File: config.mk
export PLATFORM = asap7
export DESIGN_NAME = alien_spawn_ctrl
export DESIGN_NICKNAME = d
export VERILOG_FILES = /design/src/rtl/alien_spawn_ctrl.sv
export SDC_FILE = /design/constraint.sdc
export NUM_CORES = 1
export LEC_CHECK = 0
export BUFFER_PORTS_ARGS = -buffer_cell BUFx4_ASAP7_75t_R
export CORE_UTILIZATION = 66
export CORNER = WC
export DETAILED_ROUTE_END_ITERATION = 16
export PLACE_DENSITY_LB_ADDON = 0.3
export SLEW_MARGIN = 20
export SYNTH_ARGS = -nofsm -noshare
export SYNTH_HDL_FRONTEND = slang
export SYNTH_SLANG_ARGS = --single-unit
export TNS_END_PERCENT = 30
File: constraint.sdc
# times in ps, capacitances in fF
create_clock -name clk -period 1240 [get_ports clk]
set_clock_uncertainty 5 [all_clocks]
set_input_delay 124 -clock clk [delete_from_list [all_inputs] [get_ports clk]]
set_output_delay 124 -clock clk [all_outputs]
set_load 1 [all_outputs]
File: src/rtl/alien_spawn_ctrl.sv
// alien_spawn_ctrl - frame-driven alien slot scheduler.
//
// Decides when, and into which slot, an alien spawns. It sequences each slot
// through IDLE -> ALIVE -> DYING -> IDLE and counts the aliens left in the
// level. When the player dies it freezes play, re-queues live aliens and
// flags level clear once every alien is dead.
//
// Ports:
//   clk               system clock
//   resetN            asynchronous reset, active low
//   startOfFrame      1-clk pulse per video frame; frame timers advance on it
//   level_start       1-clk pulse: reload the level (same effect as reset)
//   player_died       level: player dead / respawning -> freeze play
//   alien_hit         [N_ALIENS] per-slot kill request, any cycle
//   alive             [N_ALIENS] slot is ALIVE
//   dying             [N_ALIENS] slot is DYING (death animation)
//   spawn_pulse       [N_ALIENS] 1-clk pulse: slot just spawned
//   aliens_remaining  [8] aliens not yet killed this level
//   level_clear       all aliens killed; sticky until reset/level_start
//
// Build option: define ALIEN_SPAWN_RR_EN for round-robin slot grant.
// Without it, the lowest-index IDLE slot wins.

// Per-slot state machine. alive/dying are the state bits themselves, so
// both outputs come straight from flops.
module alien_spawn_slot #(
    parameter logic [10:0] DEATH_FRAMES = 11'd30
) (
    input  logic clk,
    input  logic resetN,
    input  logic level_start,
    input  logic freeze_entry,
    input  logic run_go,
    input  logic frame,
    input  logic hit,
    input  logic grant,
    output logic alive,
    output logic dying,
    output logic spawn_pulse
);
    localparam logic [1:0] S_IDLE  = 2'b00;
    localparam logic [1:0] S_ALIVE = 2'b01;
    localparam logic [1:0] S_DYING = 2'b10;

    logic [1:0]  state;
    logic [10:0] death_cnt;

    always_ff @(posedge clk or negedge resetN) begin
        if (!resetN) begin
            state       <= S_IDLE;
            death_cnt   <= '0;
            spawn_pulse <= 1'b0;
        end else if (level_start || freeze_entry) begin
            // Freezing drops both ALIVE and DYING slots to IDLE at once.
            state       <= S_IDLE;
            death_cnt   <= '0;
            spawn_pulse <= 1'b0;
        end else if (!run_go) begin
            spawn_pulse <= 1'b0;
        end else begin
            spawn_pulse <= grant;
            case (state)
                S_IDLE:  if (grant) state <= S_ALIVE;
                S_ALIVE: if (hit) begin
                    state     <= S_DYING;
                    death_cnt <= DEATH_FRAMES;
                end
                S_DYING: if (frame) begin
                    // Leave on the frame that takes the count to zero.
                    if (death_cnt <= 11'd1) begin
                        state     <= S_IDLE;
                        death_cnt <= '0;
                    end else begin
                        death_cnt <= death_cnt - 11'd1;
                    end
                end
                default: state <= S_IDLE;
            endcase
        end
    end

    assign alive = state[0];
    assign dying = state[1];
endmodule

module alien_spawn_ctrl #(
    parameter int          N_ALIENS     = 2,
    parameter logic [7:0]  TOTAL_ALIENS = 8'd6,
    parameter logic [10:0] FIRST_DELAY  = 11'd60,
    parameter logic [10:0] SPAWN_GAP    = 11'd120,
    parameter logic [10:0] DEATH_FRAMES = 11'd30
) (
    input  logic                clk,
    input  logic                resetN,
    input  logic                startOfFrame,
    input  logic                level_start,
    input  logic                player_died,
    input  logic [N_ALIENS-1:0] alien_hit,
    output logic [N_ALIENS-1:0] alive,
    output logic [N_ALIENS-1:0] dying,
    output logic [N_ALIENS-1:0] spawn_pulse,
    output logic [7:0]          aliens_remaining,
    output logic                level_clear
);
    localparam int PW = (N_ALIENS > 1) ? $clog2(N_ALIENS) : 1;

    localparam logic [0:0] ST_RUN    = 1'b0;
    localparam logic [0:0] ST_FREEZE = 1'b1;

    logic [0:0]          gstate;
    logic [10:0]         gap_cnt;
    logic [7:0]          to_spawn;
    logic                run_go, freeze_entry, spawn_ok, found;
    logic [PW-1:0]       grant_idx;
    logic [N_ALIENS-1:0] idle_vec, grant_vec, hit_live;
    logic [3:0]          n_kill, n_requeue;
    logic [8:0]          requeue_sum;
`ifdef ALIEN_SPAWN_RR_EN
    // Next slot to try first; after a grant it moves past the granted slot.
    logic [PW-1:0]       rr_ptr;
    logic [PW-1:0]       cand;
`endif

    function automatic logic [3:0] popcnt(input logic [N_ALIENS-1:0] v);
        logic [3:0] c;
        c = '0;
        for (int k = 0; k < N_ALIENS; k++) c = c + {3'b000, v[k]};
        return c;
    endfunction

    always_comb begin
        run_go       = (gstate == ST_RUN) && !player_died && !level_start;
        freeze_entry = (gstate == ST_RUN) &&  player_died && !level_start;
        idle_vec     = ~(alive | dying);
        hit_live     = alien_hit & alive;
        n_kill       = popcnt(hit_live);
        n_requeue    = popcnt(alive);
        requeue_sum  = {1'b0, to_spawn} + {5'b00000, n_requeue};
        found        = 1'b0;
        grant_idx    = '0;
`ifdef ALIEN_SPAWN_RR_EN
        cand = '0;
        for (int k = 0; k < N_ALIENS; k++) begin
            cand = PW'((int'(rr_ptr) + k) % N_ALIENS);
            if (!found && idle_vec[cand]) begin
                found     = 1'b1;
                grant_idx = cand;
            end
        end
`else
        for (int k = 0; k < N_ALIENS; k++) begin
            if (!found && idle_vec[k]) begin
                found     = 1'b1;
                grant_idx = PW'(k);
            end
        end
`endif
        spawn_ok = run_go && startOfFrame && (gap_cnt == 11'd0) &&
                   (to_spawn != 8'd0) && found && !level_clear;
        grant_vec = '0;
        if (spawn_ok) grant_vec[grant_idx] = 1'b1;
    end

    always_ff @(posedge clk or negedge resetN) begin
        if (!resetN) begin
            gstate           <= ST_RUN;
            gap_cnt          <= FIRST_DELAY;
            to_spawn         <= TOTAL_ALIENS;
            aliens_remaining <= TOTAL_ALIENS;
        end else if (level_start) begin
            gstate           <= ST_RUN;
            gap_cnt          <= FIRST_DELAY;
            to_spawn         <= TOTAL_ALIENS;
            aliens_remaining <= TOTAL_ALIENS;
        end else if (gstate == ST_FREEZE) begin
            if (!player_died) begin
                gstate  <= ST_RUN;
                gap_cnt <= FIRST_DELAY;
            end
        end else if (player_died) begin
            // Live aliens go back into the spawn queue; they were not killed.
            gstate <= ST_FREEZE;
            if (requeue_sum > {1'b0, TOTAL_ALIENS}) to_spawn <= TOTAL_ALIENS;
            else                                    to_spawn <= requeue_sum[7:0];
        end else begin
            if ({4'b0000, n_kill} >= aliens_remaining) aliens_remaining <= '0;
            else aliens_remaining <= aliens_remaining - {4'b0000, n_kill};
            if (startOfFrame) begin
                if (gap_cnt != 11'd0) begin
                    gap_cnt <= gap_cnt - 11'd1;
                end else if (spawn_ok) begin
                    gap_cnt  <= SPAWN_GAP;
                    to_spawn <= to_spawn - 8'd1;
                end
            end
        end
    end

`ifdef ALIEN_SPAWN_RR_EN
    always_ff @(posedge clk or negedge resetN) begin
        if (!resetN)         rr_ptr <= '0;
        else if (level_start) rr_ptr <= '0;
        else if (spawn_ok)   rr_ptr <= (grant_idx == PW'(N_ALIENS - 1)) ? '0 : grant_idx + PW'(1);
    end
`endif

    // Looks at registered state, so clear rises the clk after the last slot idles.
    always_ff @(posedge clk or negedge resetN) begin
        if (!resetN)          level_clear <= 1'b0;
        else if (level_start) level_clear <= 1'b0;
        else if ((aliens_remaining == 8'd0) && !(|(alive | dying))) level_clear <= 1'b1;
    end

    for (genvar i = 0; i < N_ALIENS; i++) begin : g_slot
        alien_spawn_slot #(.DEATH_FRAMES(DEATH_FRAMES)) u_slot (
            .clk          (clk),
            .resetN       (resetN),
            .level_start  (level_start),
            .freeze_entry (freeze_entry),
            .run_go       (run_go),
            .frame        (startOfFrame),
            .hit          (alien_hit[i]),
            .grant        (grant_vec[i]),
            .alive        (alive[i]),
            .dying        (dying[i]),
            .spawn_pulse  (spawn_pulse[i])
        );
    end
endmodule
==> run metrics, run 1 <==
CP Max Fanout 11; layout cell share with drive strength beyond 1 28.8%; Leak Pwr 638 nW; CP delay by family, top simple AND/OR/NAND/NOR gates; DIE WIDTH 11.1 um; mean routed wirelength per cell 1.84 um; H-tree levels 3; worst reg-to-reg path cell count 8; fmax 1610 MHz; Via density 7.27; largest net degree at the start of global routing 31; highest-count cells in the layout ignoring fill and taps DFFASRHQNx1 (57), TIEHIx1 (57), INVx1 (33); Root Buffer BUFx2; Initial Util 67.9%; cts bufs inserted 9; Reg2Reg Setup Slack 620 ps; PwrDens 1750 mW/mm^2; min-delay worst type input port to async pin; I/O Pins 22; dpl hpwl 693 um; RD Place Congestion 0.554; row cnt 33; die area 123 um^2; final layout net count 450; part of the cycle the worst path needs 50.0%; ANT nets after route 0; Main synth FF type DFFASRHQNx1; pre-CTS setup slack 629 ps; Max-Cap Viols 0; worst-path cell with the longest stage delay DFFASRHQNx1; DIE HEIGHT 11.1 um; Placed Instances 496; DP Area 59.0 um^2; cell count after synthesis 374; Clk Latency, worst-skew pair 93 ps; worst vdd ir 672 uV; fin cells 511; total grt overflow 0; yosys warns 1; setup bufs post-CTS 0; post-synthesis sequential area ratio 39.6%; sequence of cells on the critical path INVx2 -> OA211x2 -> OAI21x1 -> FAx1 -> AND4x1 -> AND3x1 -> XNOR2x2 -> AND2x2; RR Startpoint g_slot[1].u_slot.state[0]$_DFFE_PN0P_; Total GRT Usage 9.72%; area added between synthesis and finish 10.9%; critical path type register to register; status finished clean; DR pass1 iterations 3; # hold bufs at CTS 0; CP bufs+invs 1; final hold vios 0; DRC Markers 0; R2R Path End aliens_remaining[6]$_DFFE_PN0P_; PostCTS Resize Cnt 0; largest buffer count on any clock path 2; ys async rst share 100%; Final Max Slew Viols 0; n_diodes 0; WL final 939 um; IO Port Bufs 21; Core ar. 80.4 um^2; RSZ-0062 raised after global routing no; Fin Setup TNS 0 ps; CTS tree done; Worst path depth 8; Final setup viols 0; Largest stage delay, worst path 159 ps; crit path launch type register; worst setup margin 620 ps; Clock transition at path regs 47 ps; CP required 1302 ps; total number of vias 3716; clk sinks 57; Crit. End Element register; Iter 0 DRT Violations 141; register bit total from synthesis 57; vias in the first global route 3458; Post-Synthesis Cell Area 54.5 um^2; Worst Tran Pin Value 201 ps; overall power 106 uW; syn_area_per_cell 0.146 um^2; crit path DAT 682 ps; slew margin rel. 37.2%; first-pass GRT wire length 1.56 mm; Final Cell Area 60.5 um^2; Final min period 620 ps; synth unique cells 42
## power by group
part           switching (mW)  total [mW]  internal [mW]  leakage [nW]
sequential            0.00517      0.0392         0.0339           118
combinational          0.0171      0.0363         0.0187           496
clock                  0.0160      0.0301         0.0140          24.5
## routing by layer
| metal | track usage (%) | wire length [um] | vias up |
|---|---|---|---|
| M6 | 0 | 0 | 0 |
| M4 | 2.76 | 96 | 23 |
| M5 | 2.59 | 19 | 0 |
| M2 | 22.7 | 352 | 2062 |
| M3 | 19.5 | 470 | 234 |
| M7 | 0 | 0 | - |
| M1 | - | - | 1397 |
## metrics by stage
step	hold WS (ps)	utilization, %
floorplan	76.2	-
global placement	87.0	73.4
detailed placement	86.9	73.4
CTS	33.8	75.3
global route	27.1	75.3
finish	35.4	75.3
## state kept, by name (all words and copies together) (netlist names)
register and count:
g_slot.u_slot.death_cnt 22, gap_cnt 11, aliens_remaining 8, to_spawn 8
g_slot.u_slot.state 4, g_slot.u_slot.spawn_pulse 2, gstate 1, level_clear 1
## final cells by class
class | instances | area, um^2
clock inverters | 3 | 0.262
tie cells | 57 | 2.49
fillers | 412 | 19.9
repair buffers | 22 | 2.22
inverters | 37 | 1.68
multi-input cells | 257 | 29.1
flip-flops and latches | 57 | 21.6
well taps | 66 | 1.92
clock buffers | 12 | 1.24
## worst max path at each step
stage	from	end
floorplan	g_slot[0].u_slot.state[0]$_DFFE_PN0P_	aliens_remaining[6]$_DFFE_PN0P_
global placement	alien_hit[1]	aliens_remaining[6]$_DFFE_PN0P_
detailed placement	alien_hit[0]	aliens_remaining[6]$_DFFE_PN0P_
CTS	g_slot[1].u_slot.state[0]$_DFFE_PN0P_	aliens_remaining[6]$_DFFE_PN0P_
global route	g_slot[1].u_slot.state[0]$_DFFE_PN0P_	aliens_remaining[6]$_DFFE_PN0P_
finish	g_slot[1].u_slot.state[0]$_DFFE_PN0P_	aliens_remaining[6]$_DFFE_PN0P_
## cell usage after synthesis (7+ instances only)
library cell  instances  share of area, %
AO21x1               24               3.9
AND2x2               26               4.2
XNOR2x2              13               3.8
OA21x2               23               4.3
NAND2x1              13               2.1
OAI21x1              15               3.2
AO221x1               7               1.9
AND3x1               29               4.7
AND4x1               19               3.6
DFFASRHQNx1          57                40
OR3x1                 7               1.1
NOR2x1               15               2.4
AOI21x1              11               2.4
BUFx2                11               1.5
INVx1                33               2.6
## cell families (layout without fill, tap and decap cells)
logic type,after synthesis,after routing,synth area share (%)
XOR/XNOR,17,17,5.05
flip-flops,57,57,39.6
other,1,57,0.0802
adder cells (fa/ha/maj),3,3,0.989
AO/OA/AOI/OAI,105,105,23.2
buffers and inverters,59,74,7.01
AND/OR/NAND/NOR,132,132,24.0
Power figures use the tool's default switching activity.
==> run 2, diff against run 1 <==
- ABC_AREA: not set -> 1
- CORE_UTILIZATION: 66 -> 56
- clock period: 1240 -> 559 ps (I/O delays scaled with it)
==> run metrics, run 2 <==
status finished clean; Net Sw Frac 39.9% (+3.6 points); cts bufs inserted 9 (unchanged); syn_area_per_cell 0.133 um^2 (-8.5%); RSZ-0062 raised after global routing no; critical path type register to register; post-synthesis sequential area ratio 34.5% (-5.1 points); clock power share 25.5% (-3.0 points); crit path DAT 578 ps (-104 ps); IO Port Bufs 21 (unchanged); fill cell count 568 (+38%); slew margin rel. 40.5% (+3.4 points); Placed Instances 616 (+24%); vias in the first global route 3928 (+14%); cell with the most instances after synthesis INVx1; most common cell after layout, fill and taps aside INVx1; worst-path cell with the longest stage delay DFFASRHQNx1; internal power 178 uW (+170%); cell taking the most area after synthesis DFFASRHQNx1; highest-count cells in the layout ignoring fill and taps INVx1 (62), DFFASRHQNx1 (57), TIEHIx1 (57); DRC Markers 0 (unchanged); overall power 298 uW (+180%); cell count after synthesis 469 (+25%); dpl hpwl 762 um (+10%); WL final 989 um (+5.3%); top cells by area, synth DFFASRHQNx1 (35%), NAND2x1 (6.9%), OAI21x1 (6.7%); DIE WIDTH 12.6 um (+13%); Crit. End Element register; Root Buffer BUFx2; fin util 64.9% (-10 points); commonest cells in the netlist INVx1 (62), DFFASRHQNx1 (57), NAND2x1 (49); Clock transition at path regs 43 ps (-4 ps); first-pass GRT wire length 1.72 mm (+10%); fmax 1920 MHz (+19%); row cnt 38 (+15%); layout cell share with drive strength beyond 1 28.0% (-0.76 points); setup bufs post-CTS 0 (unchanged); M4 WL 52 um (-46%); final layout net count 561 (+25%); Post-Synthesis Cell Area 62.6 um^2 (+15%); total number of vias 4075 (+9.7%); most flop-heavy register g_slot.u_slot.death_cnt; Max-Cap Viols 0 (unchanged); CP required 617 ps (-686 ps); total grt overflow 0 (unchanged); part of the cycle the worst path needs 93.1% (+43 points); die area 158 um^2 (+28%); Total GRT Usage 8.12% (-1.6 points); largest net degree at the start of global routing 47 (+52%); largest registers g_slot.u_slot.death_cnt x22, gap_cnt x11; Iter 0 DRT Violations 55 (-61%); H-tree levels 3 (unchanged); Final Max Slew Viols 0 (unchanged); clk sinks 57 (unchanged); GR Util M4 1.43% (-1.3 points); worst vdd ir 2400 uV (+260%); Clk Latency, worst-skew pair 94 ps (about the same); Worst Tran Pin Value 190 ps (-10.8 ps); # hold bufs at CTS 1 (+1); sw power 119 uW (+210%); sequential power share 30.6% (-6.6 points); Leak Pwr 773 nW (+21%); sequence of cells on the critical path INVx2 -> NAND2x1 -> XOR2x2 -> NAND2x1 -> FAx1 -> INVx1 -> NOR2x1 -> AND3x1 -> INVx1 -> AND2x2 -> AOI21x1; synth unique cells 41 (-2.4%); DIE HEIGHT 12.6 um (+13%); GRT Max-Usage Layer M3; ANT nets after route 0 (unchanged); area added between synthesis and finish 12.0%; top cell type's share of synthesized area 34.5% (-5.1 points); Main synth FF type DFFASRHQNx1; min-delay worst type input port to async pin; M2 usage 17.5% (-5.2 points); PwrDens 4250 mW/mm^2 (+140%); register bit total from synthesis 57 (unchanged); ys async rst share 100% (unchanged); Core ar. 108 um^2 (+34%); final hold vios 0 (unchanged); largest buffer count on any clock path 2 (unchanged); Via density 6.44 (-11%); DR pass1 iterations 2 (-1); RD Place Congestion 0.531 (-4.1%); Final setup viols 0 (unchanged); crit path launch type register; CP Max Fanout 5 (-6); CTS tree done; Largest stage delay, worst path 106 ps (-52 ps); Final min period 520 ps (-99.6 ps); Initial Util 57.9% (-10 points); number of flip-flops in the largest register 22 (unchanged); GR Util M3 17.6% (-1.9 points); PostCTS Resize Cnt 0 (unchanged); yosys warns 1 (unchanged); fin cells 633 (+24%); n_diodes 0 (unchanged); mean routed wirelength per cell 1.56 um (-15%); Fin Setup TNS 0 ps (unchanged); combinational power share 43.9% (+9.5 points); M2 WL 370 um (+5.1%); M3 routed WL 542 um (+15%); I/O Pins 22 (unchanged)
[run 2: worst paths after layout]
kind,start,endpoint,slack [ps],cells after the start
setup / recovery,g_slot[0].u_slot.state[0]$_DFFE_PN0P_,aliens_remaining[5]$_DFFE_PN0P_,39,11
min in group clk,level_start,level_clear$_DFFE_PN0P_,34,3
hold reg to reg,to_spawn[2]$_DFFE_PN1P_,to_spawn[2]$_DFFE_PN1P_,81,1
max in group asynchronous,resetN,g_slot[0].u_slot.death_cnt[7]$_DFFE_PN0P_,402,3
hold / removal,resetN,g_slot[1].u_slot.death_cnt[0]$_DFFE_PN0P_,5,2
setup reg to reg,g_slot[0].u_slot.state[0]$_DFFE_PN0P_,aliens_remaining[5]$_DFFE_PN0P_,39,11
[run 2: per-stage QoR]
stage               hold slack [ps]  instance area, um^2  setup slack, ps
floorplan                      8.06                 65.0             35.0
detailed placement             82.4                 68.3             47.2
global route                   2.49                 70.1             16.7
CTS                            5.84                 70.1             40.0
finish                         4.57                 70.1             38.6
global placement               81.5                 68.3             55.2
[run 2: final cells by class]
type / count / area (um^2) / area share (%)
Multi-Input combinational cell: 324 / 35.7 / 50.9
Sequential cell: 57 / 21.6 / 30.8
Inverter: 71 / 3.37 / 4.80
Timing Repair Buffer: 32 / 2.96 / 4.22
Tie cell: 57 / 2.49 / 3.56
Tap cell: 76 / 2.22 / 3.16
Clock buffer: 16 / 1.76 / 2.52
[run 2: cell families (layout without fill, tap and decap cells)]
kind of cell | count (synthesis) | after routing | synth area share, %
AO/OA/AOI/OAI | 124 | 124 | 21.9
flip-flops | 57 | 57 | 34.5
other | 1 | 57 | 0.0699
buffers and inverters | 87 | 119 | 8.34
AND/OR/NAND/NOR | 177 | 177 | 29.1
adder cells (fa/ha/maj) | 2 | 2 | 0.653
XOR/XNOR | 21 | 21 | 5.38
[run 2: power by group through the flow]
stage / Sequential [mW] / Combinational, mW / Clock, mW
2_1_floorplan: 0.0922 / 0.120 / 0
3_3_place_gp: 0.0930 / 0.130 / 0
3_5_place_dp: 0.0933 / 0.131 / 0
6_report: 0.0911 / 0.131 / 0.0759
5_1_grt: 0.0921 / 0.138 / 0.0805
4_1_cts: 0.0912 / 0.131 / 0.0770
[run 2: critical path: cells and delay by family, from the launching register on]
kind                     cells  cell delay [ps]
adder cells (fa/ha/maj)      1               46
buffers and inverters        3               84
AND/OR/NAND/NOR              5              175
AO/OA/AOI/OAI                1               17
XOR/XNOR                     1               56
flip-flops                   1              106
[run 2: metal layers]
metal  vias to the layer above  part of all wire (%)
M1                        1610                     -
M2                        2294                    37
M3                         140                    55
M4                          31                   5.3
M5                           0                   2.4
M6                           0                     0
M7                           -                     0
==> run 3, diff against run 2 <==
- CTS_BUF_LIST: not set -> BUFx16f_ASAP7_75t_R
==> run metrics, run 3 (synthesis gave the netlist of run 2 again) <==
DRC Markers 0 (unchanged); fin util 66.2% (+1.3 points); Via density 6.42 (-0.28%); clk sinks 57 (unchanged); IO Port Bufs 21 (unchanged); worst vdd ir 2860 uV (+19%); Clk Latency, worst-skew pair 64 ps (-30 ps); layout cell share with drive strength beyond 1 27.5% (-0.49 points); status finished clean; Largest stage delay, worst path 96 ps (-10 ps); CTS tree done; final layout net count 560 (-0.18%); largest buffer count on any clock path 2 (unchanged); Clock transition at path regs 13 ps (-30 ps); DP Area 68.3 um^2 (unchanged); RD Place Congestion 0.531 (unchanged); largest net degree at the start of global routing 47 (unchanged); Initial Util 57.9% (unchanged); mean routed wirelength per cell 1.57 um (+0.26%); row cnt 38 (unchanged); slew margin rel. 41.0% (+0.50 points); M2 WL 363 um (-1.9%); RSZ-0062 raised after global routing no; Fin Setup TNS 0 ps (unchanged); setup bufs post-CTS 0 (unchanged); highest-count cells in the layout ignoring fill and taps INVx1 (64), DFFASRHQNx1 (57), TIEHIx1 (57); H-tree levels 3 (unchanged); I/O Pins 22 (unchanged); area added between synthesis and finish 14.3%; fill cell count 549 (-3.3%); PostCTS Resize Cnt 0 (unchanged); die area 158 um^2 (unchanged); total number of vias 4057 (-0.44%); final hold vios 0 (unchanged); Final Max Slew Viols 0 (unchanged); worst-path cell with the longest stage delay DFFASRHQNx1; M3 routed WL 549 um (+1.3%); vias in the first global route 3923 (-0.13%); critical path type register to register; largest registers g_slot.u_slot.death_cnt x22, gap_cnt x11; top sig layer M5; Leak Pwr 810 nW (+4.8%); part of the cycle the worst path needs 92.5% (-0.59 points); M4 WL 53 um (+1.9%); n_diodes 0 (unchanged); CP bufs+invs 3 (unchanged); worst hold slack 25.8 ps (+21.3 ps); Final min period 517 ps (-3.33 ps); sequence of cells on the critical path INVx2 -> NAND2x1 -> XOR2x2 -> NAND2x1 -> FAx1 -> INVx1 -> NOR2x1 -> AND3x1 -> INVx1 -> AND2x2 -> AOI21x1; number of flip-flops in the largest register 22 (unchanged); Iter 0 DRT Violations 49 (-11%); cts bufs inserted 9 (unchanged); Reg2Reg Setup Slack 42 ps (+3 ps); Final Cell Area 71.5 um^2 (+2.0%); Worst Tran Pin Value 189 ps (-1.61 ps); ANT nets after route 0 (unchanged); Total GRT Usage 8.08% (-0.048 points); PwrDens 4950 mW/mm^2 (+17%); # hold bufs at CTS 0 (-1); DIE WIDTH 12.6 um (unchanged); overall power 354 uW (+19%); crit path launch type register; crit path DAT 540 ps (-38 ps); most flop-heavy register g_slot.u_slot.death_cnt; R2R Path End aliens_remaining[5]$_DFFE_PN0P_; first-pass GRT wire length 1.72 mm (-0.17%); worst reg-to-reg path cell count 11 (unchanged); Crit. End Element register; Root Buffer BUFx16f; CP required 582 ps (-35 ps); CP delay by family, top simple AND/OR/NAND/NOR gates; RR Startpoint g_slot[0].u_slot.state[0]$_DFFE_PN0P_; Core ar. 108 um^2 (unchanged); Worst path depth 11 (unchanged); most common cell after layout, fill and taps aside INVx1; DR pass1 iterations 3 (+1); total grt overflow 0 (unchanged); WL final 990 um (+0.10%); fmax 1930 MHz (+0.64%); DIE HEIGHT 12.6 um (unchanged); dpl hpwl 762 um (unchanged); Max-Cap Viols 0 (unchanged); CP Max Fanout 5 (unchanged); Final setup viols 0 (unchanged); min-delay worst type input port to async pin
## run 3: cell count changes in the layout (fill, tap and decap cells not counted)
cell and delta:
INVx1 +2, INVx2 +5, BUFx10 -3, BUFx16f +9, BUFx8 -2, BUFx2 -12
## run 3: worst reg2reg max path, stage delays in order, from the launching register on
cell	delay, ps
DFFASRHQNx1	96
INVx2	31
NAND2x1	23
XOR2x2	56
NAND2x1	19
FAx1	46
INVx1	35
NOR2x1	48
AND3x1	54
INVx1	19
AND2x2	34
AOI21x1	17
## run 3: layer usage
metal  vias up  GRT usage, %
M7           -             0
M6           0             0
M5           0          2.70
M4          30          1.45
M3         128          17.7
M2        2291          17.2
M1        1608             -
## run 3: through the flow
stage,setup slack (ps),cells
finish,41.9,632
global placement,55.2,616
floorplan,35.0,525
CTS,44.7,632
detailed placement,47.2,616
global route,21.5,632
## run 3: power by group
group / switching (mW) / internal (mW)
Sequential: 0.0131 / 0.0790
Clock: 0.0432 / 0.0882
Combinational: 0.0719 / 0.0582
Total: 0.128 / 0.225
## run 3: worst max path at each step
stage	endpoint	start	slack (ps)
after detailed placement	aliens_remaining[5]$_DFFE_PN0P_	g_slot[0].u_slot.state[0]$_DFFE_PN0P_	47
after global placement	aliens_remaining[5]$_DFFE_PN0P_	g_slot[0].u_slot.state[0]$_DFFE_PN0P_	55
final	aliens_remaining[5]$_DFFE_PN0P_	g_slot[0].u_slot.state[0]$_DFFE_PN0P_	42
after global routing	aliens_remaining[5]$_DFFE_PN0P_	g_slot[0].u_slot.state[0]$_DFFE_PN0P_	22
after CTS	aliens_remaining[5]$_DFFE_PN0P_	g_slot[0].u_slot.state[0]$_DFFE_PN0P_	45
after floorplan	aliens_remaining[7]$_DFFE_PN0P_	g_slot[0].u_slot.state[0]$_DFFE_PN0P_	35
## run 3: area by class of cell
cell class	count	area (um^2)	share of cell area, %
multi-input cells	324	35.7	49.9
repair buffers	31	2.89	4.04
well taps	76	2.22	3.10
clock buffers	9	2.89	4.04
tie cells	57	2.49	3.49
inverters	71	3.37	4.71
clock inverters	7	0.379	0.530
flip-flops and latches	57	21.6	30.2
